File: src/rtl/event_ingress_queue_pkg.sv
// Shared types and constants for the monitor event ingress queue.
// Event layout and drop counter sizing live here.
package event_ingress_pkg;

  localparam int DATA_W    = 32;
  localparam int TS_W      = 48;
  localparam int N_STREAMS = 3;
  localparam int DROP_W    = 16;

  typedef struct packed {
    logic [N_STREAMS-1:0][DATA_W-1:0] x;
    logic [N_STREAMS-1:0]             has;
    logic [TS_W-1:0]                  ts;
  } event_t;

  function automatic logic any_has(
    input logic [N_STREAMS-1:0] h
  );
    return |h;
  endfunction

endpackage

File: src/rtl/event_ingress_queue_if.sv
// Producer-side and monitor-side bundle of the event ingress queue.
// master = event producer / observer, slave = the queue.
interface event_ingress_queue_if
  import event_ingress_pkg::*;
#(
  parameter int DATA_W = 32,
  parameter int TS_W   = 48,
  parameter int LVL_W  = 4
);

  logic                     in_valid;
  logic                     in_ready;
  logic signed [DATA_W-1:0] in_x1;
  logic signed [DATA_W-1:0] in_x2;
  logic signed [DATA_W-1:0] in_x3;
  logic                     in_has1;
  logic                     in_has2;
  logic                     in_has3;

  logic signed [DATA_W-1:0] out_x1;
  logic signed [DATA_W-1:0] out_x2;
  logic signed [DATA_W-1:0] out_x3;
  logic                     out_has1;
  logic                     out_has2;
  logic                     out_has3;
  logic [TS_W-1:0]          out_ts;
  logic [LVL_W-1:0]         level;
  logic [DROP_W-1:0]        drop_cnt;

  modport master (
    output in_valid,
    output in_x1,
    output in_x2,
    output in_x3,
    output in_has1,
    output in_has2,
    output in_has3,
    input  in_ready,
    input  out_x1,
    input  out_x2,
    input  out_x3,
    input  out_has1,
    input  out_has2,
    input  out_has3,
    input  out_ts,
    input  level,
    input  drop_cnt
  );

  modport slave (
    input  in_valid,
    input  in_x1,
    input  in_x2,
    input  in_x3,
    input  in_has1,
    input  in_has2,
    input  in_has3,
    output in_ready,
    output out_x1,
    output out_x2,
    output out_x3,
    output out_has1,
    output out_has2,
    output out_has3,
    output out_ts,
    output level,
    output drop_cnt
  );

endinterface

File: src/rtl/event_ingress_queue_sync_fifo.sv
// Generic single-clock FIFO with occupancy count.
// Head entry is read combinationally; full/empty come from the level.
module sync_fifo #(
  parameter int WIDTH = 8,
  parameter int DEPTH = 8
) (
  input  logic                     clk,
  input  logic                     rst_n,
  input  logic                     i_push,
  input  logic                     i_pop,
  input  logic [WIDTH-1:0]         i_data,
  output logic [WIDTH-1:0]         o_data,
  output logic [$clog2(DEPTH):0]   o_level,
  output logic                     o_full,
  output logic                     o_empty
);

  localparam int AW = $clog2(DEPTH);
  localparam int LW = AW + 1;

  logic [WIDTH-1:0] r_mem [DEPTH];
  logic [AW-1:0]    r_wp;
  logic [AW-1:0]    r_rp;
  logic [LW-1:0]    r_lvl;
  logic             w_push;
  logic             w_pop;

  assign o_full  = (r_lvl == LW'(DEPTH));
  assign o_empty = (r_lvl == '0);
  assign w_push  = i_push & ~o_full;
  assign w_pop   = i_pop & ~o_empty;
  assign o_data  = r_mem[r_rp];
  assign o_level = r_lvl;

  always_ff @(posedge clk) begin
    if (!rst_n) begin
      r_wp  <= '0;
      r_rp  <= '0;
      r_lvl <= '0;
    end else begin
      if (w_push) r_wp <= r_wp + AW'(1);
      if (w_pop)  r_rp <= r_rp + AW'(1);
      unique case ({w_push, w_pop})
        2'b10:   r_lvl <= r_lvl + LW'(1);
        2'b01:   r_lvl <= r_lvl - LW'(1);
        default: r_lvl <= r_lvl;
      endcase
    end
  end

  // Storage is not reset; the pointers/level define what is valid.
  always_ff @(posedge clk) begin
    if (w_push) r_mem[r_wp] <= i_data;
  end

endmodule

File: src/rtl/event_ingress_queue.sv
// Timestamps bursty input events and replays them to the monitor
// as one-cycle has pulses separated by a fixed idle gap.
module event_ingress_queue
  import event_ingress_pkg::*;
#(
  parameter int DATA_W = 32,
  parameter int DEPTH  = 8,
  parameter int TS_W   = 48,
  parameter int GAP    = 4
) (
  input logic                 clk,
  input logic                 rst,
  input logic                 en,
  event_ingress_queue_if.slave bus
);

  localparam int LW = $clog2(DEPTH) + 1;
  localparam int GW = $clog2(GAP + 1);
  localparam int EW = N_STREAMS * DATA_W + N_STREAMS + TS_W;

  logic [TS_W-1:0]      r_ts_cnt;
  logic [GW-1:0]        r_gap;
  logic [DROP_W-1:0]    r_drop;
  logic [DATA_W-1:0]    r_x1;
  logic [DATA_W-1:0]    r_x2;
  logic [DATA_W-1:0]    r_x3;
  logic [N_STREAMS-1:0] r_has;
  logic [TS_W-1:0]      r_ots;

  logic [N_STREAMS-1:0] w_in_has;
  logic                 w_any;
  logic [EW-1:0]        w_wr;
  logic [EW-1:0]        w_rd;
  logic [DATA_W-1:0]    w_rd_x1;
  logic [DATA_W-1:0]    w_rd_x2;
  logic [DATA_W-1:0]    w_rd_x3;
  logic [N_STREAMS-1:0] w_rd_has;
  logic [TS_W-1:0]      w_rd_ts;
  logic [LW-1:0]        w_level;
  logic                 w_full;
  logic                 w_empty;
  logic                 w_push;
  logic                 w_pop;
  logic                 w_drop;

  assign w_in_has = {bus.in_has3, bus.in_has2, bus.in_has1};
  assign w_any    = any_has(w_in_has);
  assign w_wr     = {bus.in_x3, bus.in_x2, bus.in_x1,
                     w_in_has, r_ts_cnt};
  assign {w_rd_x3, w_rd_x2, w_rd_x1, w_rd_has, w_rd_ts} = w_rd;

  // Ready follows the registered level, so a same-cycle pop never
  // lets a full queue accept.
  assign bus.in_ready = rst & ~w_full;

  assign w_push = bus.in_valid & bus.in_ready & w_any;
  assign w_drop = bus.in_valid & w_any & w_full;
  assign w_pop  = en & ~w_empty & (r_gap == '0);

  sync_fifo #(
    .WIDTH (EW),
    .DEPTH (DEPTH)
  ) u_fifo (
    .clk     (clk),
    .rst_n   (rst),
    .i_push  (w_push),
    .i_pop   (w_pop),
    .i_data  (w_wr),
    .o_data  (w_rd),
    .o_level (w_level),
    .o_full  (w_full),
    .o_empty (w_empty)
  );

  always_ff @(posedge clk) begin
    if (!rst) begin
      r_ts_cnt <= '0;
      r_gap    <= '0;
      r_drop   <= '0;
      r_x1     <= '0;
      r_x2     <= '0;
      r_x3     <= '0;
      r_has    <= '0;
      r_ots    <= '0;
    end else begin
      if (en) r_ts_cnt <= r_ts_cnt + TS_W'(1);
      if (w_drop && r_drop != '1) r_drop <= r_drop + DROP_W'(1);
      if (w_pop) begin
        r_gap <= GW'(GAP);
        r_x1  <= w_rd_x1;
        r_x2  <= w_rd_x2;
        r_x3  <= w_rd_x3;
        r_has <= w_rd_has;
        r_ots <= w_rd_ts;
      end else begin
        r_has <= '0;
        if (en && r_gap != '0) r_gap <= r_gap - GW'(1);
      end
    end
  end

  assign bus.out_x1   = r_x1;
  assign bus.out_x2   = r_x2;
  assign bus.out_x3   = r_x3;
  assign bus.out_has1 = r_has[0];
  assign bus.out_has2 = r_has[1];
  assign bus.out_has3 = r_has[2];
  assign bus.out_ts   = r_ots;
  assign bus.level    = w_level;
  assign bus.drop_cnt = r_drop;

endmodule

File: src/flat_wrapper.sv
// flat-port wrapper written by rule: the top's interface ports become plain ports
module event_ingress_queue_flat import event_ingress_pkg::*;
#(
  parameter int DATA_W = 32,
  parameter int DEPTH  = 8,
  parameter int TS_W   = 48,
  parameter int GAP    = 4
)
  (clk, rst, en, bus_in_valid, bus_in_x1, bus_in_x2, bus_in_x3, bus_in_has1, bus_in_has2, bus_in_has3, bus_in_ready, bus_out_x1, bus_out_x2, bus_out_x3, bus_out_has1, bus_out_has2, bus_out_has3, bus_out_ts, bus_level, bus_drop_cnt);
  event_ingress_queue_if #(.DATA_W(DATA_W), .TS_W(TS_W), .LVL_W(($clog2(DEPTH) + 1))) bus_i ();
  input logic clk;
  input logic rst;
  input logic en;
  input wire logic [$bits(bus_i.in_valid)-1:0] bus_in_valid;
  input wire logic [$bits(bus_i.in_x1)-1:0] bus_in_x1;
  input wire logic [$bits(bus_i.in_x2)-1:0] bus_in_x2;
  input wire logic [$bits(bus_i.in_x3)-1:0] bus_in_x3;
  input wire logic [$bits(bus_i.in_has1)-1:0] bus_in_has1;
  input wire logic [$bits(bus_i.in_has2)-1:0] bus_in_has2;
  input wire logic [$bits(bus_i.in_has3)-1:0] bus_in_has3;
  output wire logic [$bits(bus_i.in_ready)-1:0] bus_in_ready;
  output wire logic [$bits(bus_i.out_x1)-1:0] bus_out_x1;
  output wire logic [$bits(bus_i.out_x2)-1:0] bus_out_x2;
  output wire logic [$bits(bus_i.out_x3)-1:0] bus_out_x3;
  output wire logic [$bits(bus_i.out_has1)-1:0] bus_out_has1;
  output wire logic [$bits(bus_i.out_has2)-1:0] bus_out_has2;
  output wire logic [$bits(bus_i.out_has3)-1:0] bus_out_has3;
  output wire logic [$bits(bus_i.out_ts)-1:0] bus_out_ts;
  output wire logic [$bits(bus_i.level)-1:0] bus_level;
  output wire logic [$bits(bus_i.drop_cnt)-1:0] bus_drop_cnt;
  assign bus_i.in_valid = bus_in_valid;
  assign bus_i.in_x1 = bus_in_x1;
  assign bus_i.in_x2 = bus_in_x2;
  assign bus_i.in_x3 = bus_in_x3;
  assign bus_i.in_has1 = bus_in_has1;
  assign bus_i.in_has2 = bus_in_has2;
  assign bus_i.in_has3 = bus_in_has3;
  assign bus_in_ready = bus_i.in_ready;
  assign bus_out_x1 = bus_i.out_x1;
  assign bus_out_x2 = bus_i.out_x2;
  assign bus_out_x3 = bus_i.out_x3;
  assign bus_out_has1 = bus_i.out_has1;
  assign bus_out_has2 = bus_i.out_has2;
  assign bus_out_has3 = bus_i.out_has3;
  assign bus_out_ts = bus_i.out_ts;
  assign bus_level = bus_i.level;
  assign bus_drop_cnt = bus_i.drop_cnt;
  event_ingress_queue #(.DATA_W(DATA_W), .DEPTH(DEPTH), .TS_W(TS_W), .GAP(GAP)) u_core (.clk(clk), .rst(rst), .en(en), .bus(bus_i));
endmodule
File: config.mk
export PLATFORM = asap7
export DESIGN_NAME = event_ingress_queue_flat
export DESIGN_NICKNAME = d
export VERILOG_FILES = /design/src/rtl/event_ingress_queue_pkg.sv /design/src/rtl/event_ingress_queue_if.sv /design/src/rtl/event_ingress_queue_sync_fifo.sv /design/src/rtl/event_ingress_queue.sv /design/src/flat_wrapper.sv
export SDC_FILE = /design/constraint.sdc
export NUM_CORES = 1
export LEC_CHECK = 0
export BUFFER_PORTS_ARGS = -buffer_cell BUFx2_ASAP7_75t_R
export CORE_MARGIN = 2
export CORE_UTILIZATION = 45
export CORNER = BC
export CTS_CLUSTER_DIAMETER = 8
export DETAILED_ROUTE_END_ITERATION = 10
export PLACE_DENSITY = 0.73
export RECOVER_POWER = 25
export SLEW_MARGIN = 25
export SYNTH_ARGS = -nofsm -noshare
export SYNTH_HDL_FRONTEND = slang
export SYNTH_SLANG_ARGS = --single-unit
export TNS_END_PERCENT = 30
File: constraint.sdc
# times in ps, capacitances in fF
create_clock -name clk -period 300 [get_ports clk]
set_input_delay 60 -clock clk [delete_from_list [all_inputs] [get_ports clk]]
set_output_delay 60 -clock clk [all_outputs]
set_load 0.5 [all_outputs]
======== Yosys cells after proc, flatten, opt, wreduce, memory -nomap -nowiden ========
Memories as Yosys holds them, arrays and structs flattened. A register that Yosys moved wholly into a read port is not among the register bits.
Index checks and enable logic that the tools add are counted.
W data, S select, Z words.
word-level totals
  bits in registers ....................... 224
  bits in latches ......................... 0
  RAM bits ................................ 1176
  memory bits (read-only) ................. 0
  input port bits ......................... 103
  output and inout port bits .............. 168
  word-level logic and storage cells ...... 53
  memories ................................ 1
cells by class
  $add $sub $neg .......................... 7
  multipliers ............................. 0
  div/mod/pow operators ................... 0
  $lt $le $gt $ge ......................... 0
  equality and inequality tests ........... 4
  shift operators ......................... 0
  mux-type cells .......................... 7
  bitwise gates (word level) .............. 12
  reduce and logical (&&, ||, !) cells .... 10
memory list
  name                 depth  width  read ports  clocked after memory_dff  write ports  line                                 text
  u_core.u_fifo.r_mem  8      147    1           1                         1            event_ingress_queue_sync_fifo.sv:21  logic [WIDTH-1:0] r_mem [DEPTH];
operators with widths
  cell                     count
  $add A48 B1 Y48 const B  1
  $add A16 B1 Y16 const B  1
  $ne A16 B16 Y1 const B   1
  $mux W3                  4
  $and A1 B1 Y1            9
  $pmux W4 S2              1
  $add A3 B1 Y3 const B    2
  $add A4 B1 Y4 const B    1
  $eq A4 B4 Y1 const B     1
  $logic_not A4 Y1         1
  $reduce_bool A2 Y1       2
  $sub A4 B1 Y4 const B    1
  $logic_not A3 Y1         1
  $not A1 Y1               3
  $reduce_bool A3 Y1       1
  $reduce_or A3 Y1         1
  $sub A3 B1 Y3 const B    1
  $eq A2 B1 Y1 const B     1
  $eq A2 B2 Y1 const B     1
  $logic_and A1 B1 Y1      2
  $mux W1                  2
  $reduce_and A2 Y1        1
  $reduce_or A2 Y1         1

======== Depth between registers and ports, before layout ========
Gate-level depths: netlist (run 1).
  depth after elaboration ................. 8
  mapped depth ............................ 11
  mapped depth without buffers ............ 5

======== By module ========
Synthesis (run 1) repeated with hierarchy kept, for this count alone.
unflattened totals
  cell total of the unflattened synthesis .. 7358
  area total of the unflattened synthesis .. 960.399 um2
modules (own cells, without submodules)
  module               instances  cells an instance  area each (um2)  sequential area each (um2)
  sync_fifo            1          6294               824.032          346.712
  event_ingress_queue  1          1064               136.367          62.402

======== Least setup slack after synthesis (run 1) ========
OpenSTA, ideal clock, no wires.
  path type ............................... input -> register
  start ................................... in bus_in_has2
  end ..................................... mem u_core.u_fifo.r_mem[3][100] (netlist name)
  setup time .............................. 15.0 ps
  data arrival time ....................... 240.6 ps
  required time ........................... 285.0 ps
  setup slack ............................. 44.4 ps
  stages .................................. 10
  path buffers ............................ 6
  cell sequence ........................... BUFx3 OA31x2 OA211x2 BUFx6f BUFx12f AND3x1 BUFx6f BUFx3 BUFx3 AO21x2
between the ends
  longest elaborated chain between the ends .. 5
ends and longest elaborated chain
  element                        line                                 text
  from (decl)                    flat_wrapper.sv:19                   input wire logic [$bits(bus_i.in_has2)-1:0] bus_in_has2;
  $reduce_or A3 Y1               event_ingress_queue_pkg.sv:19        return |h;
  $and A1 B1 Y1                  event_ingress_queue.sv:56            assign w_push = bus.in_valid & bus.in_ready & w_any;
  $and A1 B1 Y1                  event_ingress_queue_sync_fifo.sv:30  assign w_push = i_push & ~o_full;
  $mux W1                        event_ingress_queue_sync_fifo.sv:53  if (w_push) r_mem[r_wp] <= i_data;
  $mux W1 (not written as such)  event_ingress_queue_sync_fifo.sv:53
  to (decl)                      event_ingress_queue_sync_fifo.sv:21
Every way passes these cells.

==> results of run 1 <==
## power groups by stage
stage / Combinational (uW) / Sequential [uW] / Clock, uW
2_1_floorplan: 3820 / 10400 / 0
3_3_place_gp: 4750 / 10400 / 0
3_5_place_dp: 4790 / 10400 / 0
4_1_cts: 4890 / 10200 / 8510
5_1_grt: 5110 / 10200 / 8740
6_report: 4860 / 10200 / 8470
## critical path: cells and delay by family (launching register included)
| kind | cells | cell delay, ps |
|---|---|---|
| AND/OR/NAND/NOR | 2 | 37 |
| buffers and inverters | 2 | 107 |
| AO/OA/AOI/OAI | 2 | 54 |
| flip-flops | 1 | 52 |
## metal layers
layer / global-route usage (%) / routed length, um / part of all wire [%]
M2: 24.32 / 8033 / 39
M5: 1.790 / 484 / 2.4
M4: 2.114 / 2028 / 9.9
M6: 0 / 0 / 0
M3: 20.52 / 9883 / 48
M7: 0 / 0 / 0
## logic make-up (layout without fill, tap and decap cells)
group	count (synthesis)	count (layout)
AOI/OAI and AO/OA	1967	1967
xor gates and xnor gates	30	30
buffers and inverters	1326	1715
DFF	1403	1403
and+or+nand+nor	2165	2165
## synthesized netlist by cell type
| cell type | count | share of area, % |
|---|---|---|
| DFFHQNx1 | 1403 | 46 |
| NAND2x1 | 799 | 7.8 |
| INVx1 | 774 | 3.8 |
| AO21x1 | 717 | 7.0 |
| AND2x2 | 629 | 6.2 |
| OA211x2 | 593 | 7.7 |
| BUFx2 | 451 | 3.7 |
| NOR2x1 | 415 | 4.1 |
| OA21x2 | 211 | 2.4 |
| AOI21x1 | 205 | 2.7 |
| OR4x1 | 174 | 2.0 |
| AO22x1 | 144 | 2.1 |
| AO21x2 | 80 | 0.91 |
| BUFx3 | 63 | 0.62 |
| OR3x1 | 49 | 0.48 |
| AND3x1 | 46 | 0.45 |
| BUFx6f | 22 | 0.36 |
| XNOR2x2 | 16 | 0.29 |
| OR2x2 | 15 | 0.15 |
| OAI21x1 | 14 | 0.18 |
| XOR2x2 | 14 | 0.25 |
| OR5x1 | 13 | 0.17 |
| BUFx12f | 10 | 0.29 |
| NOR3x1 | 9 | 0.16 |
| AND4x1 | 7 | 0.080 |
| BUFx4f | 5 | 0.065 |
| NAND3x1 | 4 | 0.072 |
| NAND2x2 | 3 | 0.049 |
| AOI211x1 | 2 | 0.039 |
| AND2x4 | 1 | 0.016 |
| AND5x1 | 1 | 0.013 |
| INVx2 | 1 | 0.0065 |
| OA31x2 | 1 | 0.024 |
## layout make-up
type	instances	area, um2
clock inverter	62	16.21
clock buffer	125	49.50
timing repair buffer	753	65.30
sequential	1403	409.1
inverter	775	33.93
tap	411	11.98
multi-input combinational	4162	405.9
fill	9128	975.9
## sequential cells by signal, summed over array words and instances, names as in the netlist, named ones only
register,flops
u_core.r_ts_cnt,48
u_core.u_fifo.r_rp,3
u_core.bus.out_x2,32
u_core.bus.out_x1,32
u_core.bus.drop_cnt,16
u_core.u_fifo.r_wp,3
u_core.u_fifo.r_mem,1176
u_core.r_gap,3
u_core.r_has,3
u_core.bus.out_ts,48
u_core.u_fifo.o_level,4
u_core.bus.out_x3,32
## per-stage QoR
stage	instance area [um2]	total power (uW)	hold slack, ps	utilization [%]	std cells
after floorplan	892.9	14200	36.53	-	6891
after global placement	912.9	15190	37.16	46.39	7294
after CTS	993.9	23610	0.03785	50.51	7691
final	992.0	23530	15.85	50.41	7691
after detailed placement	912.9	15240	37.53	46.39	7294
after global routing	992.0	24090	6.980	50.41	7691
## path summary, 6_finish.rpt
check	startpoint	end	slack [ps]	cells past startpoint
max reg2reg	register	u_core.bus.out_ts[4]	15	6
max	register	u_core.bus.out_ts[4]	15	6
min reg2reg	u_core.u_fifo.r_mem[6][34]	u_core.u_fifo.r_mem[6][34]	37	1
min	bus_in_x2[9]	u_core.u_fifo.r_mem[0][92]	16	3
==> out/qor.yml, run 1 <==
ys_warn_count: 1
antenna_cells: 0
hold_buffers: 210
final_nets: 7298
p_int_uw: 17410
synth.yosys.seq_area_share_pct: 45.82
postSynthCellCount: 6891
power_density_nw_per_um2: 23720
pwr-share-comb_pct: 20.7
finalCritPeriodShare_pct: 95.14
numCtsBuffers: 100
grt_pass1_vias: 54350
area_growth_pct: 11.10
cts_max_path_buffers: 3
drtIter0Drc: 1672
fmax_mhz: 3504
ys_ff_latch: 1403
power_switching_uw: 6125
synth_nets: 6994
clk_latency_ps: 84
synth-xor-area-share_pct: 0.5389
routed_wl_um: 20430
yosysUniqueCellTypes: 33
ant_nets: 0
grt_max_degree: 73
postCtsSetupRepairBufs: 0
max-vdd-ir-drop_v: 0.01007
syn_area_per_cell_um2: 0.1296
rows: 164
cts_tree: "done"
grt-ovfl-total: 0
cts.clk_slew.worst_paths_ps: 16
final_cell_mix: "DFFHQNx1, NAND2x1, INVx1, AO21x1, AND2x2"
critPathRequiredTime_ps: 374
worstPathCellList: "INVx2 > BUFx2 > NAND2x1 > OA211x2 > OR4x1 > AO22x1"
grt_pass1_wl_um: 30700
syn_area_um2: 892.9
drt-wirelength-per-cell_um: 2.656
hold_class: "in -> reg"
outcome: "finished, final reports clean"
dp_hpwl_um: 13070
crit_type: "reg -> reg"
end_kind: "register"
cts_resized: 0
port_buffers: 270
clock_sinks: 1403
slew_viol_final: 0
critPathArrivalTime_ps: 359
core_um2: 1968
tns_ps: 0
die_area_um2: 2356
start_util_pct: 45.37
num_io_pins: 271
dieWidth_um: 48.54
cts_root_buffer: "BUFx16f"
crit_fanout: 42
layout-drive-gt1-share_pct: 34.56
setup_slack_ps: 14.57
seq_power_share_pct: 43.3
sw_frac_of_total_pct: 26.03
finClkSkew_ps: 11.03
setup_viol: 0
drt_first_pass_iters: 4
clock_power_share_pct: 36.0
rsz0062_at_grt: "no"
synthSimpleGateAreaFrac_pct: 21.69
period_minus_slack_ps: 285.4
synth_comb_area_leader: "compound AO/OA/AOI/OAI gates"
avgViaCountPerCell: 7.913
synth_compound_area_share_pct: 23.14
final_hold_viol_count: 0
dp_slack_ps: 19.70
cap_violations: 0
vias: 60860
yosys.area_share.adder_pct: 0
die_h_um: 48.54
drc_errors: 0
worstMarginPinSlew_ps: 194.5
slowest_delay_ps: 68
gp_routability_congestion: 0.5560
p_leak_uw: 0.7133
startpoint_type: "register"
cts-htree-levels: 3
slew_headroom_pct: 39.21
gr-usage-all-layers_pct: 10.05
crit_slowest_cell: "BUFx2"
final_common_cell: "DFFHQNx1"
Power figures use the tool's default switching activity.
==> run 2, diff against run 1 <==
--- a/config.mk
+++ b/config.mk
@@ -11,7 +11,7 @@
 export CORNER = BC
 export CTS_CLUSTER_DIAMETER = 8
 export DETAILED_ROUTE_END_ITERATION = 10
-export PLACE_DENSITY = 0.73
+export PLACE_DENSITY = 0.76
 export RECOVER_POWER = 25
 export SLEW_MARGIN = 25
 export SYNTH_ARGS = -nofsm -noshare
==> constraint.sdc (replaced) <==
# times in ps, capacitances in fF
create_clock -name clk -period 260 [get_ports clk]
set_input_delay 13 -clock clk [delete_from_list [all_inputs] [get_ports clk]]
set_output_delay 13 -clock clk [all_outputs]
set_load 0.5 [all_outputs]
==> run 2 against run 1 <==
The flow now finishes with violations (setup timing). Via count up 4.3%. Sequential power up 16%. Cell count up 5.3%. Fmax up 6.2%. Power up 15%. First-iteration DRC count down 17%. Non-clock buffer count up 414. Wire length up 4.0%. Flip-flop and latch count unchanged. Sequential share of layout area down 1.2 points. Critical path depth unchanged. Clock skew up 2.6 ps.
==> out/qor.yml, run 2 (synthesis gave the netlist of run 1 again) <==
die_h_um: 48.54  # unchanged
max_flop_register: "u_core.u_fifo.r_mem"
dp_hpwl_um: 13120  # +0.42%
wl_m2_um: 7904  # -1.6%
max-vdd-ir-drop_v: 0.01255  # +25%
holdPathEnd: "u_core.u_fifo.r_mem[3][141]"
cts_max_path_buffers: 3  # unchanged
dieWidth_um: 48.54  # unchanged
antenna_cells: 0  # unchanged
cts-htree-levels: 3  # unchanged
fin_cells: 8102  # +5.3%
min-delay-start: "bus_in_x3[26]"
largest_reg_flops: 1176  # unchanged
dpl.cell_count: 7305  # +0.15%
grt_pass1_wl_um: 31840  # +3.7%
power_switching_uw: 6947  # +13%
wl_m3_um: 10470  # +5.9%
critPathRequiredTime_ps: 334  # -40 ps
setup_viol: 15  # +15
cp_top_family: "compound AO/OA/AOI/OAI gates"
routed_wl_um: 21250  # +4.0%
area_growth_pct: 14.41
num_io_pins: 271  # unchanged
slowest_delay_ps: 64  # -4 ps
ant_nets: 0  # unchanged
final_common_cell: "DFFHQNx1"
crit_slowest_cell: "OA211x2"
vias: 63500  # +4.3%
slew_viol_final: 0  # unchanged
seq_power_share_pct: 43.7  # +0.4 points
port_buffers: 270  # unchanged
rr_worst_depth: 6  # unchanged
tns_ps: -94.37  # -94.37 ps
rows: 164  # unchanged
period_minus_slack_ps: 268.7  # -16.68 ps
critPathArrivalTime_ps: 343  # -17 ps
p_leak_uw: 0.7409  # +3.9%
cts.clk_slew.worst_paths_ps: 16  # about the same
worstMarginPinSlew_ps: 166.3  # -28.24 ps
final_nets: 7711  # +5.7%
finalCritPeriodShare_pct: 103.4  # +8.2 points
final_cell_mix: "DFFHQNx1, BUFx2, NAND2x1, INVx1, AO21x1"
gp_routability_congestion: 0.5684  # +2.2%
n_fill_cell: 8902  # -2.5%
finClkSkew_ps: 13.64  # +2.616 ps
cts_tree: "done"
rsz0062_at_grt: "yes"
startpoint_type: "register"
use_m2_pct: 24.87  # +0.54 points
worstPathCellList: "BUFx3 > NOR2x2 > BUFx10 > OA211x2 > OR4x1 > AO22x1"
drtIter0Drc: 1393  # -17%
slew_headroom_pct: 48.03  # +8.8 points
grtUsagem3_pct: 21.69  # +1.2 points
outcome: "complete, but fails checks"
cap_violations: 0  # unchanged
rrSetupSlack_ps: -9  # -23 ps
crit_type: "reg -> reg"
final_util_pct: 51.91  # +1.5 points
cp_num_buf_inv: 2  # unchanged
m4WireLength_um: 2450  # +21%
grt-ovfl-total: 0  # unchanged
clock_power_share_pct: 34.7  # -1.3 points
hold_class: "in -> reg"
core_um2: 1968  # unchanged
cts_root_buffer: "BUFx16f"
grt_busiest_layer: "M2"
power_density_nw_per_um2: 26380  # +11%
final_hold_viol_count: 0  # unchanged
whs_path_depth: 7  # +4
clock_sinks: 1403  # unchanged
pwr-share-comb_pct: 21.6  # +0.9 points
drt-wirelength-per-cell_um: 2.623  # -1.3%
clk_latency_ps: 87  # +3 ps
dp_slack_ps: -4.004  # -23.71 ps
reg2reg_to: "u_core.bus.out_x2[17]"
p_int_uw: 20000  # +15%
avgViaCountPerCell: 7.837  # -0.95%
numCtsBuffers: 98  # -2.0%
layout-drive-gt1-share_pct: 38.16  # +3.6 points
sw_frac_of_total_pct: 25.78  # -0.25 points
violations: "setup timing"
drt_first_pass_iters: 4  # unchanged
setup_slack_ps: -8.749  # -23.32 ps
grt_use_m4_pct: 2.186  # +0.072 points
gr-usage-all-layers_pct: 10.41  # +0.36 points
grt_pass1_vias: 57080  # +5.0%
fmax_mhz: 3721  # +6.2%
die_area_um2: 2356  # unchanged
grt_max_degree: 84  # +15%
drc_errors: 0  # unchanged
end_kind: "register"
hold_slack_ps: 10.39  # -5.460 ps
start_util_pct: 45.37  # unchanged
crit_fanout: 50  # +19%
run 2: worst max-delay path by stage:
stage	slack (ps)	from	end	cells after the start
2_1_floorplan	24	u_core.r_ts_cnt[11]	u_core.r_ts_cnt[18]	7
3_3_place_gp	-3	register	u_core.bus.out_x1[15]	5
3_5_place_dp	-4	register	u_core.bus.out_x1[14]	5
4_1_cts	4	register	u_core.bus.out_x1[14]	6
5_1_grt	-9	register	u_core.bus.out_x3[13]	6
6_report	-9	register	u_core.bus.out_x2[17]	6
run 2: timing repair:
action,in CTS,in global routing
pin swaps,0,14
endpoints found under the hold margin,862,0
hold buffers,598,0
setup endpoints to repair,17,150
gates cloned,0,3
gates resized for setup,1,12
setup buffers,0,15
run 2: worst register-to-register path, stage by stage (launching register included):
cell and delay (ps):
DFFHQNx2 51, BUFx3 19, NOR2x2 10, BUFx10 19
OA211x2 116, OR4x1 27, AO22x1 19
run 2: power by group through the flow:
stage          Clock [uW]  Sequential [uW]  Combinational, uW
3_3_place_gp            0            12000               5470
6_report             9350            11800               5820
3_5_place_dp            0            12100               5510
2_1_floorplan           0            12000               4410
5_1_grt              9630            11800               6090
4_1_cts              9380            11800               5770
run 2: final cells by class:
class | count | area, um2 | share of cell area [%]
multi-input combinational | 4163 | 406.7 | 39.81
inverter | 775 | 33.94 | 3.323
clock buffer | 129 | 48.26 | 4.724
clock inverter | 54 | 11.18 | 1.095
timing repair buffer | 1167 | 100.3 | 9.822
tap | 411 | 11.98 | 1.173
sequential | 1403 | 409.2 | 40.06
run 2: per-stage QoR:
| stage | area [um2] | power (uW) |
|---|---|---|
| global placement | 916.1 | 17510 |
| global route | 1022 | 27560 |
| detailed placement | 916.1 | 17560 |
| finish | 1022 | 26950 |
| floorplan | 892.9 | 16390 |
| CTS | 1019 | 26940 |
run 2: metal layers:
layer / vias up / share of wire (%)
M2: 34960 / 37
M6: 0 / 0
M7: - / 0
M3: 4043 / 49
M1: 24080 / -
M4: 409 / 12
M5: 8 / 2.0
==> run 3, diff against run 2 <==
--- a/config.mk
+++ b/config.mk
@@ -13,6 +13,7 @@
 export DETAILED_ROUTE_END_ITERATION = 10
 export PLACE_DENSITY = 0.76
 export RECOVER_POWER = 25
+export SKIP_LAST_GASP = 1
 export SLEW_MARGIN = 25
 export SYNTH_ARGS = -nofsm -noshare
 export SYNTH_HDL_FRONTEND = slang
==> run 3 against run 2 <==
Critical path depth stayed put. Clock power is essentially flat. The flow still finishes with violations (setup timing). Setup slack worse by 6.1 ps. Die area stayed put. Worst hold slack better by 0.80 ps. Clock-buffer cell count did not move. Core utilization is essentially flat. Via count barely moved. Clock skew is 0.59 ps lower.
==> out/qor.yml, run 3 (synthesis gave the netlist of run 1 again) <==
outcome: "complete, but fails checks"
violations: "setup timing"
port_buffers: 270  # unchanged
grt_max_degree: 84  # unchanged
drtIter0Drc: 1301  # -6.6%
crit_fanout: 50  # unchanged
hold_class: "in -> reg"
routed_wl_um: 21240  # about the same
clock_sinks: 1403  # unchanged
fin_cells: 8102  # unchanged
slew_headroom_pct: 44.48  # -3.6 points
final_nets: 7711  # unchanged
fmax_mhz: 3638  # -2.2%
final_common_cell: "DFFHQNx1"
gr-usage-all-layers_pct: 10.41  # unchanged
final_cell_mix: "DFFHQNx1, BUFx2, NAND2x1, INVx1, AO21x1"
dp_slack_ps: -4.004  # unchanged
m4WireLength_um: 2494  # +1.8%
wl_m3_um: 10460  # -0.12%
period_minus_slack_ps: 274.9  # +6.125 ps
dp_hpwl_um: 13120  # unchanged
ant_nets: 0  # unchanged
finalCritPeriodShare_pct: 105.7  # +2.4 points
placed_area_um2: 916.1  # unchanged
clk_latency_ps: 86  # about the same
startpoint_type: "register"
critPathArrivalTime_ps: 348  # +6 ps
layout-drive-gt1-share_pct: 38.16  # unchanged
slew_viol_final: 0  # unchanged
setup_slack_ps: -14.87  # -6.125 ps
cap_violations: 0  # unchanged
grt_pass1_wl_um: 31840  # unchanged
die_area_um2: 2356  # unchanged
drt-wirelength-per-cell_um: 2.622  # about the same
reg2reg_to: "u_core.bus.out_x3[13]"
whs_path_depth: 7  # unchanged
largest_reg_flops: 1176  # unchanged
antenna_cells: 0  # unchanged
power_density_nw_per_um2: 26380  # about the same
cts_tree: "done"
die_h_um: 48.54  # unchanged
finClkSkew_ps: 13.05  # -0.5929 ps
slowest_delay_ps: 66  # +2 ps
drc_errors: 0  # unchanged
rr_worst_depth: 6  # unchanged
drt_first_pass_iters: 4  # unchanged
final_hold_viol_count: 0  # unchanged
cts-htree-levels: 3  # unchanged
end_kind: "register"
cts_root_buffer: "BUFx16f"
num_io_pins: 271  # unchanged
area_growth_pct: 14.39  # about the same
max_flop_register: "u_core.u_fifo.r_mem"
cts.clk_slew.worst_paths_ps: 17  # about the same
dieWidth_um: 48.54  # unchanged
gp_routability_congestion: 0.5684  # unchanged
avgViaCountPerCell: 7.832  # about the same
crit_type: "reg -> reg"
crit_slowest_cell: "OA211x2"
grt-ovfl-total: 0  # unchanged
tns_ps: -208.4  # -114.1 ps
rsz0062_at_grt: "yes"
vias: 63450  # -0.071%
cts_max_path_buffers: 3  # unchanged
rrSetupSlack_ps: -15  # -6 ps
wl_m2_um: 7870  # -0.43%
holdPathEnd: "u_core.u_fifo.r_mem[6][72]"
min-delay-start: "bus_in_x1[21]"
grt_pass1_vias: 57080  # unchanged
p_leak_uw: 0.7405  # about the same
max-vdd-ir-drop_v: 0.01254  # about the same
dpl.cell_count: 7305  # unchanged
numCtsBuffers: 98  # unchanged
final_area_um2: 1021  # about the same
core_um2: 1968  # unchanged
worstMarginPinSlew_ps: 177.7  # +11.37 ps
critPathRequiredTime_ps: 333  # about the same
setup_viol: 24  # +9
rows: 164  # unchanged
n_fill_cell: 8902  # unchanged
start_util_pct: 45.37  # unchanged
worstPathCellList: "BUFx3 > NOR2x2 > BUFx10 > OA211x2 > OR4x1 > AO22x1"
-- run 3: per-stage QoR --
step	utilization [%]	hold slack (ps)	total power, uW
after floorplan	-	16.58	16390
after global placement	46.55	37.19	17510
after detailed placement	46.55	37.53	17560
after CTS	51.79	0.03812	26940
after global routing	51.90	4.225	27550
final	51.90	11.19	26940
-- run 3: cell type report --
type / count / area (um2) / area share (%)
tap: 411 / 11.98 / 1.173
sequential: 1403 / 409.2 / 40.06
timing repair buffer: 1167 / 100.1 / 9.804
clock buffer: 129 / 48.26 / 4.725
multi-input combinational: 4163 / 406.7 / 39.82
inverter: 775 / 33.94 / 3.323
clock inverter: 54 / 11.18 / 1.095
-- run 3: where the power goes --
group          internal (uW)  total (uW)  switching [uW]
clock network           5800        9350            3550
logic                   3180        5810            2630
registers              11000       11800             760
-- run 3: worst max-delay path by stage --
| stage | slack [ps] | start | depth (start not counted) | end |
|---|---|---|---|---|
| 3_3_place_gp | -3 | register | 5 | u_core.bus.out_x1[15] |
| 6_report | -15 | register | 6 | u_core.bus.out_x3[13] |
| 3_5_place_dp | -4 | register | 5 | u_core.bus.out_x1[14] |
| 5_1_grt | -9 | register | 6 | u_core.bus.out_x3[13] |
| 4_1_cts | 4 | register | 6 | u_core.bus.out_x1[14] |
| 2_1_floorplan | 24 | u_core.r_ts_cnt[11] | 7 | u_core.r_ts_cnt[18] |
-- run 3: critical path: cells and delay by family (launching register included) --
kind / cells / cell delay, ps
flops: 1 / 51
compound gates: 2 / 85
simple gates: 2 / 36
buf+inv: 2 / 37
-- run 3: metal layers --
layer | track usage (%) | up-vias
M1 | - | 24080
M4 | 2.186 | 398
M5 | 1.619 | 6
M6 | 0 | 2
M3 | 21.69 | 4059
M7 | 0 | -
M2 | 24.87 | 34910
-- run 3: repair_timing --
item                       CTS  global route
hold buffers               598             0
pin swaps                    0            13
cloned                       0             3
hold endpoints to repair   862             0
setup buffers                0            15
resized for setup            1             9
setup endpoints to repair   17           150
